--- src/rtl/neck_detect_pipe_pkg.sv ---
// Shared types, constants and saturation helper for the necking detector.
package neck_detect_pipe_pkg;

  typedef enum logic [1:0] {
    ARMED   = 2'd0,
    CUT     = 2'd1,
    HOLDOFF = 2'd2
  } state_t;

  localparam int          DEF_TH_D1          = 40;
  localparam int          DEF_TH_DN          = 5;
  localparam int unsigned DEF_N_CONFIRM      = 3;
  localparam int unsigned DEF_OFF_CYCLES     = 20000;
  localparam int unsigned DEF_HOLDOFF_CYCLES = 50000;

  localparam int unsigned SAT_W = 32;

  // Clamp a full-precision signed value into the signed range of a w-bit word.
  function automatic logic signed [SAT_W-1:0] sat_to_w(input logic signed [SAT_W-1:0] x,
                                                       input int unsigned w);
    logic signed [SAT_W-1:0] hi;
    logic signed [SAT_W-1:0] lo;
    hi = $signed((SAT_W'(1) << (w - 1)) - SAT_W'(1));
    lo = ~hi;
    if (x > hi) return hi;
    else if (x < lo) return lo;
    else return x;
  endfunction

endpackage

--- src/rtl/neck_detect_pipe_dif_chain.sv ---
// Decimator, sample history and saturating difference stages with warm-up gating.
module neck_detect_pipe_dif_chain
  import neck_detect_pipe_pkg::*;
#(
  parameter int unsigned DATA_W     = 13,
  parameter int unsigned DIF_ORDER  = 3,
  parameter int unsigned SAMPLE_DIV = 10
) (
  input  logic              clk,
  input  logic              rst,
  input  logic              in_valid,
  input  logic [DATA_W-1:0] in_data,
  output logic              dif_valid,
  output logic [DATA_W-1:0] dif_d1,
  output logic [DATA_W-1:0] dif_dn
);

  localparam int          K      = int'(DIF_ORDER);
  localparam int unsigned DIV_W  = (SAMPLE_DIV > 1) ? $clog2(SAMPLE_DIV) : 1;
  localparam int unsigned WARM_W = $clog2(DIF_ORDER + 1);

  logic [DIV_W-1:0]         div_cnt;
  logic [WARM_W-1:0]        warm_cnt;
  logic signed [DATA_W-1:0] hist [K];
  logic signed [DATA_W-1:0] lvl  [K+1][K+1];
  logic                     accept_c;

  assign accept_c = in_valid && (div_cnt == DIV_W'(SAMPLE_DIV - 1));

  // lvl[j][i]: j-th difference ending at sample i (i=0 is the incoming sample).
  always_comb begin
    for (int j = 0; j <= K; j++) begin
      for (int i = 0; i <= K; i++) lvl[j][i] = '0;
    end
    lvl[0][0] = $signed(in_data);
    for (int i = 1; i <= K; i++) lvl[0][i] = hist[i-1];
    for (int j = 1; j <= K; j++) begin
      for (int i = 0; i + j <= K; i++) begin
        lvl[j][i] = DATA_W'(sat_to_w(SAT_W'(lvl[j-1][i]) - SAT_W'(lvl[j-1][i+1]), DATA_W));
      end
    end
  end

  always_ff @(posedge clk or posedge rst) begin
    if (rst) begin
      div_cnt   <= '0;
      warm_cnt  <= '0;
      dif_valid <= 1'b0;
      dif_d1    <= '0;
      dif_dn    <= '0;
      for (int i = 0; i < K; i++) hist[i] <= '0;
    end else begin
      dif_valid <= accept_c && (warm_cnt == WARM_W'(K));
      if (in_valid) div_cnt <= accept_c ? '0 : div_cnt + DIV_W'(1);
      if (accept_c) begin
        hist[0] <= $signed(in_data);
        for (int i = 1; i < K; i++) hist[i] <= hist[i-1];
        dif_d1 <= lvl[1][0];
        dif_dn <= lvl[K][0];
        if (warm_cnt != WARM_W'(K)) warm_cnt <= warm_cnt + WARM_W'(1);
      end
    end
  end

endmodule

--- src/rtl/neck_detect_pipe.sv ---
// Necking detector: difference chain, N-sample confirmation and power cut / hold-off timing.
module neck_detect_pipe
  import neck_detect_pipe_pkg::*;
#(
  parameter int unsigned DATA_W         = 13,
  parameter int unsigned DIF_ORDER      = 3,
  parameter int unsigned SAMPLE_DIV     = 10,
  parameter int          TH_D1          = DEF_TH_D1,
  parameter int          TH_DN          = DEF_TH_DN,
  parameter int unsigned N_CONFIRM      = DEF_N_CONFIRM,
  parameter int unsigned OFF_CYCLES     = DEF_OFF_CYCLES,
  parameter int unsigned HOLDOFF_CYCLES = DEF_HOLDOFF_CYCLES
) (
  input  logic              clk,
  input  logic              rst,
  input  logic              in_valid,
  input  logic [DATA_W-1:0] in_data,
  input  logic              ctrl_switch,
  output logic              dif_valid,
  output logic [DATA_W-1:0] dif_d1,
  output logic [DATA_W-1:0] dif_dn,
  output logic              neck_pulse,
  output logic              power_switch,
  output logic              busy
);

  localparam int unsigned CNT_W   = $clog2(N_CONFIRM + 1);
  localparam int unsigned TMR_MAX = (OFF_CYCLES > HOLDOFF_CYCLES) ? OFF_CYCLES : HOLDOFF_CYCLES;
  localparam int unsigned TMR_W   = (TMR_MAX > 1) ? $clog2(TMR_MAX) : 1;
  localparam logic signed [DATA_W-1:0] TH_D1_W = DATA_W'(TH_D1);
  localparam logic signed [DATA_W-1:0] TH_DN_W = DATA_W'(TH_DN);

  state_t           state, state_next;
  logic [CNT_W-1:0] cnt, cnt_next;
  logic [TMR_W-1:0] tmr, tmr_next;
  logic             pulse_next, power_next, busy_next;
  logic             qualify_c;

  neck_detect_pipe_dif_chain #(
    .DATA_W     (DATA_W),
    .DIF_ORDER  (DIF_ORDER),
    .SAMPLE_DIV (SAMPLE_DIV)
  ) u_dif_chain (
    .clk       (clk),
    .rst       (rst),
    .in_valid  (in_valid),
    .in_data   (in_data),
    .dif_valid (dif_valid),
    .dif_d1    (dif_d1),
    .dif_dn    (dif_dn)
  );

  assign qualify_c = ($signed(dif_d1) >= TH_D1_W) &&
                     ((DIF_ORDER == 1) || ($signed(dif_dn) >= TH_DN_W));

  always_ff @(posedge clk or posedge rst) begin
    if (rst) begin
      state        <= ARMED;
      cnt          <= '0;
      tmr          <= '0;
      neck_pulse   <= 1'b0;
      power_switch <= 1'b1;
      busy         <= 1'b0;
    end else begin
      state        <= state_next;
      cnt          <= cnt_next;
      tmr          <= tmr_next;
      neck_pulse   <= pulse_next;
      power_switch <= power_next;
      busy         <= busy_next;
    end
  end

  // Manual override (ctrl_switch=0) dominates every state.
  always_comb begin
    state_next = state;
    cnt_next   = cnt;
    tmr_next   = tmr;
    pulse_next = 1'b0;
    power_next = power_switch;
    busy_next  = busy;
    if (!ctrl_switch) begin
      state_next = ARMED;
      cnt_next   = '0;
      tmr_next   = '0;
      power_next = 1'b1;
      busy_next  = 1'b0;
    end else begin
      unique case (state)
        ARMED: begin
          if (dif_valid) begin
            if (qualify_c) cnt_next = (cnt == CNT_W'(N_CONFIRM)) ? cnt : cnt + CNT_W'(1);
            else           cnt_next = '0;
          end
          if (cnt_next == CNT_W'(N_CONFIRM)) begin
            state_next = CUT;
            cnt_next   = '0;
            tmr_next   = '0;
            pulse_next = 1'b1;
            power_next = 1'b0;
            busy_next  = 1'b1;
          end
        end
        CUT: begin
          cnt_next = '0;
          if (tmr == TMR_W'(OFF_CYCLES - 1)) begin
            tmr_next   = '0;
            power_next = 1'b1;
            state_next = HOLDOFF;
          end else begin
            tmr_next = tmr + TMR_W'(1);
          end
        end
        HOLDOFF: begin
          cnt_next = '0;
          if (tmr == TMR_W'(HOLDOFF_CYCLES - 1)) begin
            tmr_next   = '0;
            busy_next  = 1'b0;
            state_next = ARMED;
          end else begin
            tmr_next = tmr + TMR_W'(1);
          end
        end
        default: state_next = ARMED;
      endcase
    end
  end

endmodule

--- config.mk ---
export PLATFORM = asap7
export DESIGN_NAME = neck_detect_pipe
export DESIGN_NICKNAME = d
export VERILOG_FILES = /design/src/rtl/neck_detect_pipe_pkg.sv /design/src/rtl/neck_detect_pipe_dif_chain.sv /design/src/rtl/neck_detect_pipe.sv
export SDC_FILE = /design/constraint.sdc
export NUM_CORES = 1
export LEC_CHECK = 0
export BUFFER_PORTS_ARGS = -buffer_cell BUFx2_ASAP7_75t_R
export CORE_UTILIZATION = 55
export CORNER = TC
export DETAILED_ROUTE_END_ITERATION = 8
export HOLD_SLACK_MARGIN = 12.0
export PLACE_DENSITY = 0.81
export SKIP_CTS_REPAIR_TIMING = 1
export SYNTH_ARGS = -nofsm -noshare
export SYNTH_HDL_FRONTEND = slang
export SYNTH_SLANG_ARGS = --single-unit
--- constraint.sdc ---
# times in ps, capacitances in fF
create_clock -name clk -period 1265 [get_ports clk]
set_input_delay 63.25 -clock clk [delete_from_list [all_inputs] [get_ports clk]]
set_output_delay 63.25 -clock clk [all_outputs]
set_load 3 [all_outputs]
==> flow_summary.json, run 1 <==
{
  "status": "finished clean",
  "syn_inst": 1182,
  "grt_overflow": 0,
  "portBuffers": 46,
  "setup_tns_ps": 0,
  "startpoint_type": "register",
  "netlist_top_cells_area": "DFFASRHQNx1 (24%), XNOR2x2 (6.4%), NAND2x1 (6.4%)",
  "insertedDiodeCount": 0,
  "clock_latency_ps": 73,
  "critPathMostFrequentCell": "MAJx2",
  "final_cell_mix": "NAND2x1 (111), INVx1 (110), DFFASRHQNx1 (95), TIEHIx1 (95), OA21x2 (93)",
  "crit_path_end": "u_dif_chain.dif_dn[11]$_DFFE_PP0P_",
  "place_hpwl_um": 2450,
  "maxCapViolCount": 0,
  "arrival_ps": 1274,
  "post-route-period-util_pct": 96.5,
  "final_common_cell": "NAND2x1",
  "routabilityCongestion": 0.585,
  "regArea_um2": 36.0,
  "clockBufferDepth": 2,
  "worstReg2RegStart": "u_dif_chain.hist[14]$_DFFE_PP0P_",
  "synth_flop_cell": "DFFASRHQNx1",
  "yosysTopAreaCell": "DFFASRHQNx1",
  "cp-end-kind": "register",
  "cts_buffers": 9,
  "rsz0062_at_grt": "no",
  "placementRows": 61,
  "area_growth_pct": 6.56,
  "num-nets-final": 1320,
  "grt_max_degree": 63,
  "synth.top_cell.area_share_pct": 23.6,
  "cts_sinks": 95,
  "fmax_mhz": 820,
  "fp.dieH_um": 18.7,
  "first_iter_violations": 260,
  "cts_tree": "built",
  "wl_per_cell_um": 2.16,
  "critPathRequiredTime_ps": 1318,
  "fill_cells": 1440,
  "drc": 0,
  "slowest_delay_ps": 137,
  "routed_via_density": 7.91,
  "slew_headroom_pct": 28.2,
  "ys_types": 52,
  "cp_max_fo": 15,
  "ioPinCount": 47,
  "slew_viol_final": 0,
  "hold_viol": 0,
  "wirelength_um": 3060,
  "clk_pin_slew_ps": 34,
  "drive_above_1_share_pct": 38.0,
  "grt_pass1_wl_um": 4930,
  "syn_area_um2": 152,
  "multi_input_area_um2": 106,
  "startpoint": "u_dif_chain.hist[14]$_DFFE_PP0P_",
  "ys_ff_latch": 95,
  "ys_warn_count": 1,
  "ff2ff_path_depth": 31,
  "firstDrtPassIters": 4,
  "min_period_ps": 1220,
  "hold_class": "in -> reg",
  "ys_async_sr_fraction_pct": 100,
  "crit_type": "reg -> reg",
  "grt_pass1_vias": 9868,
  "cts_max_level": 3,
  "r2r-end": "u_dif_chain.dif_dn[11]$_DFFE_PP0P_",
  "via_count": 11200,
  "setup_violations": 0,
  "skew_ps": 8.23,
  "die_area_um2": 348,
  "grt_usage_pct": 10.7,
  "critPathSlowestCell": "FAx1",
  "root_buffer": "BUFx4",
  "core_area_um2": 273,
  "die_w_um": 18.7,
  "rrSetupSlack_ps": 45,
  "tightest_slew_ps": 230,
  "synth-seq-area-share_pct": 23.6,
  "ant_nets": 0,
  "start_util_pct": 55.8,
  "syn_avg_cell_area_um2": 0.129
}
-- logic make-up after synthesis --
group,after synthesis,synth area share [%]
compound gates,389,31.8
fa+ha+maj,47,4.47
simple gates,387,23.7
flops,95,23.6
xor+xnor,92,9.70
other cells,1,0.0287
buf+inv,171,6.65
-- final cells by class --
type,count,share of cell area [%]
Clock buffer,9,0.565
Clock inverter,7,1.02
Inverter,115,3.15
Multi-Input combinational cell,915,65.4
Sequential cell,95,22.2
Tap cell,122,2.19
Tie cell,95,2.56
Timing Repair Buffer,63,2.94
-- through the flow --
| stage | instances | hold WS [ps] | utilization (%) | setup WS [ps] | instance area (um^2) |
|---|---|---|---|---|---|
| 2_1_floorplan | 1276 | 54.8 | - | 140 | 157 |
| 3_3_place_gp | 1401 | 56.6 | 58.5 | 78.1 | 160 |
| 3_5_place_dp | 1401 | 57.1 | 58.5 | 61.3 | 160 |
| 4_1_cts | 1417 | 4.36 | 59.4 | 48.7 | 162 |
| 5_1_grt | 1421 | 19.2 | 59.5 | 3.28 | 162 |
| 6_report | 1421 | 19.9 | 59.5 | 44.8 | 162 |
-- routing by layer --
metal | GRT usage [%] | wire (um) | up-vias
M1 | - | - | 4292
M2 | 25.5 | 1150 | 6296
M3 | 22.8 | 1580 | 621
M4 | 2.13 | 296 | 33
M5 | 1.44 | 38 | 0
M6 | 0 | 0 | 0
M7 | 0 | 0 | -
-- cell usage after synthesis, drive strengths merged, types with 2 or more instances --
cell / number
INV: 115
NAND2: 113
DFFASRHQN: 95
OA21: 93
AO21: 74
XNOR2: 63
BUF: 56
AND2: 55
OR2: 48
OR3: 43
OAI21: 39
MAJ: 38
AND3: 36
NOR2: 33
AO22: 30
XOR2: 29
OA211: 28
AOI21: 24
AND4: 18
OR4: 15
AOI22: 14
NOR3: 14
OA31: 14
AO32: 13
AOI211: 13
AO221: 12
AO211: 10
AO31: 9
FA: 9
OA22: 6
AND5: 5
AOI221: 5
NAND3: 5
AO33: 2
OR5: 2
-- state kept, by name (all words and copies together), names as in the netlist --
register	flops
u_dif_chain.div_cnt	4
cnt	2
u_dif_chain.warm_cnt	2
u_dif_chain.dif_d1	13
tmr	16
busy	1
power_switch	1
u_dif_chain.hist	39
state	2
u_dif_chain.dif_dn	13
u_dif_chain.dif_valid	1
neck_pulse	1
-- worst max-delay path: cells and delay by family, from the launching register on --
kind,cells,cell delay [ps]
compound gates,10,339
flops,1,90
simple gates,7,201
fa+ha+maj,11,465
buf+inv,3,98
-- worst min-delay path by stage --
stage,start,endpoint,slack (ps),cells after the start
6_report,in_valid,u_dif_chain.div_cnt[0]$_DFFE_PP0P_,20,2
5_1_grt,in_valid,u_dif_chain.div_cnt[0]$_DFFE_PP0P_,19,2
4_1_cts,ctrl_switch,power_switch$_DFFE_PP1P_,4,2
3_5_place_dp,u_dif_chain.div_cnt[3]$_DFFE_PP0P_,u_dif_chain.div_cnt[3]$_DFFE_PP0P_,57,1
3_3_place_gp,u_dif_chain.div_cnt[3]$_DFFE_PP0P_,u_dif_chain.div_cnt[3]$_DFFE_PP0P_,57,1
2_1_floorplan,u_dif_chain.div_cnt[3]$_DFFE_PP0P_,u_dif_chain.div_cnt[3]$_DFFE_PP0P_,55,1
Power of run 1 is left out: the tool's default activity adds up to more than one toggle a clock period on the data nets, which glitch-free logic cannot reach.
==> run 2, diff against run 1 <==
Settings changed: PLACE_DENSITY 0.81 to 0.84.
Clock period 1265 ps to 991 ps, I/O delays scaled along.
==> flow_summary.json, run 2 (synthesis results as in run 1) <==
{
  "crit_type": "reg -> reg",
  "grt_pass1_vias": 10800,
  "area_growth_pct": 17.7,
  "crit_path_end": "u_dif_chain.dif_dn[5]$_DFFE_PP0P_",
  "startpoint": "u_dif_chain.hist[26]$_DFFE_PP0P_",
  "min_period_ps": 1016,
  "fp.dieH_um": 18.7,
  "critPathRequiredTime_ps": 1040,
  "cts_sinks": 95,
  "start_util_pct": 55.8,
  "path_delay_family": "compound AO/OA/AOI/OAI gates",
  "ant_nets": 0,
  "clock_latency_ps": 72,
  "clockBufferDepth": 2,
  "final_cells": 1599,
  "num-nets-final": 1498,
  "r2r-end": "u_dif_chain.dif_dn[5]$_DFFE_PP0P_",
  "hold_viol": 0,
  "die_area_um2": 348,
  "root_buffer": "BUFx4",
  "clk_pin_slew_ps": 38,
  "tightest_slew_ps": 227,
  "portBuffers": 46,
  "cts_max_level": 3,
  "rsz0062_at_grt": "yes",
  "holdWs_ps": 15.5,
  "drive_above_1_share_pct": 46.2,
  "wl_per_cell_um": 2.12,
  "critPathMostFrequentCell": "MAJx2",
  "grt_usage_pct": 11.7,
  "grt_overflow": 0,
  "routabilityCongestion": 0.602,
  "drc": 0,
  "post-route-period-util_pct": 103,
  "slowest_delay_ps": 71,
  "via_count": 12200,
  "cp_max_fo": 8,
  "first_iter_violations": 357,
  "grt_pass1_wl_um": 5310,
  "largest_reg_flops": 39,
  "ff2ff_path_depth": 33,
  "routed_via_density": 7.66,
  "die_w_um": 18.7,
  "failed_checks": "negative setup slack",
  "setup_violations": 13,
  "core_area_um2": 273,
  "firstDrtPassIters": 4,
  "cp_num_buf_inv": 6,
  "maxCapViolCount": 0,
  "fill_cells": 1344,
  "top_regs": "u_dif_chain.hist: 39 flops, tmr: 16 flops",
  "insertedDiodeCount": 0,
  "final_cell_mix": "BUFx3 (168), NAND2x1 (108), INVx1 (107)",
  "critPathSlowestCell": "DFFASRHQNx1",
  "grt_max_degree": 66,
  "hold_class": "in -> reg",
  "cts_tree": "built",
  "slew_headroom_pct": 29.1,
  "regMostFlops": "u_dif_chain.hist",
  "cts_buffers": 9,
  "slew_viol_final": 0,
  "critical_path_depth": 33,
  "rrSetupSlack_ps": -25,
  "placementRows": 61,
  "final_common_cell": "BUFx3",
  "wirelength_um": 3390,
  "startpoint_type": "register",
  "fmax_mhz": 984,
  "ioPinCount": 47,
  "skew_ps": 7.66,
  "arrival_ps": 1065,
  "cp-end-kind": "register",
  "worstReg2RegStart": "u_dif_chain.hist[26]$_DFFE_PP0P_",
  "setup_slack_ps": -25.1,
  "placed_cells": 1542,
  "status": "finished, violations left",
  "place_hpwl_um": 2710
}
[run 2: changes by cell type in the layout (fill, tap and decap cells not counted), moves of 3 or more]
cell and change:
BUFx6f +14, BUFx3 +155, NAND2x1 -3, BUFx2 +8
NAND2x2 +4, INVx2 +3, NOR2x2 +3, NOR2x1 -3
INVx1 -3
[run 2: worst min-delay path by stage]
stage | startpoint | end | slack [ps] | depth (start not counted)
after floorplan | ctrl_switch | power_switch$_DFFE_PP1P_ | 47 | 1
after global placement | u_dif_chain.div_cnt[3]$_DFFE_PP0P_ | u_dif_chain.div_cnt[3]$_DFFE_PP0P_ | 57 | 1
after detailed placement | u_dif_chain.div_cnt[3]$_DFFE_PP0P_ | u_dif_chain.div_cnt[3]$_DFFE_PP0P_ | 57 | 1
after CTS | rst | u_dif_chain.dif_dn[8]$_DFFE_PP0P_ | -8 | 2
after global routing | in_data[7] | u_dif_chain.hist[33]$_DFFE_PP0P_ | 13 | 3
final | in_data[5] | u_dif_chain.hist[31]$_DFFE_PP0P_ | 15 | 3
[run 2: cell type report]
cell class | instances | area (um^2) | share of cell area (%)
multi-input cells | 916 | 107 | 59.6
flip-flops and latches | 95 | 36.0 | 20.1
repair buffers | 240 | 21.0 | 11.7
inverters | 115 | 5.16 | 2.88
tie cells | 95 | 4.16 | 2.32
well taps | 122 | 3.56 | 1.98
clock inverters | 7 | 1.69 | 0.943
clock buffers | 9 | 0.919 | 0.512
[run 2: stage by stage]
stage          instance area [um^2]  worst slack [ps]  setup TNS, ps  utilization [%]
2_1_floorplan                   157             -93.8          -1086                -
3_3_place_gp                    173             -37.5           -457             63.3
3_5_place_dp                    173             -45.7           -554             63.3
4_1_cts                         176             -57.0           -691             64.3
5_1_grt                         179             -48.2           -571             65.7
6_report                        179             -25.1           -282             65.7
[run 2: per-layer routing]
metal  vias up  share of wire [%]  track usage, %  wire (um)
M1        4648                  -               -          -
M2        6770                 35            26.4       1170
M3         776                 53            25.9       1820
M4          54                 11            2.37        359
M5           0                1.4            1.89         48
M6           0                  0               0          0
M7           -                  0               0          0
[run 2: tightest hold or removal path, cell delays in order]
cell    delay, ps
BUFx2          21
OR2x2          24
OA21x2         15
Power of run 2 is left out for the same reason.
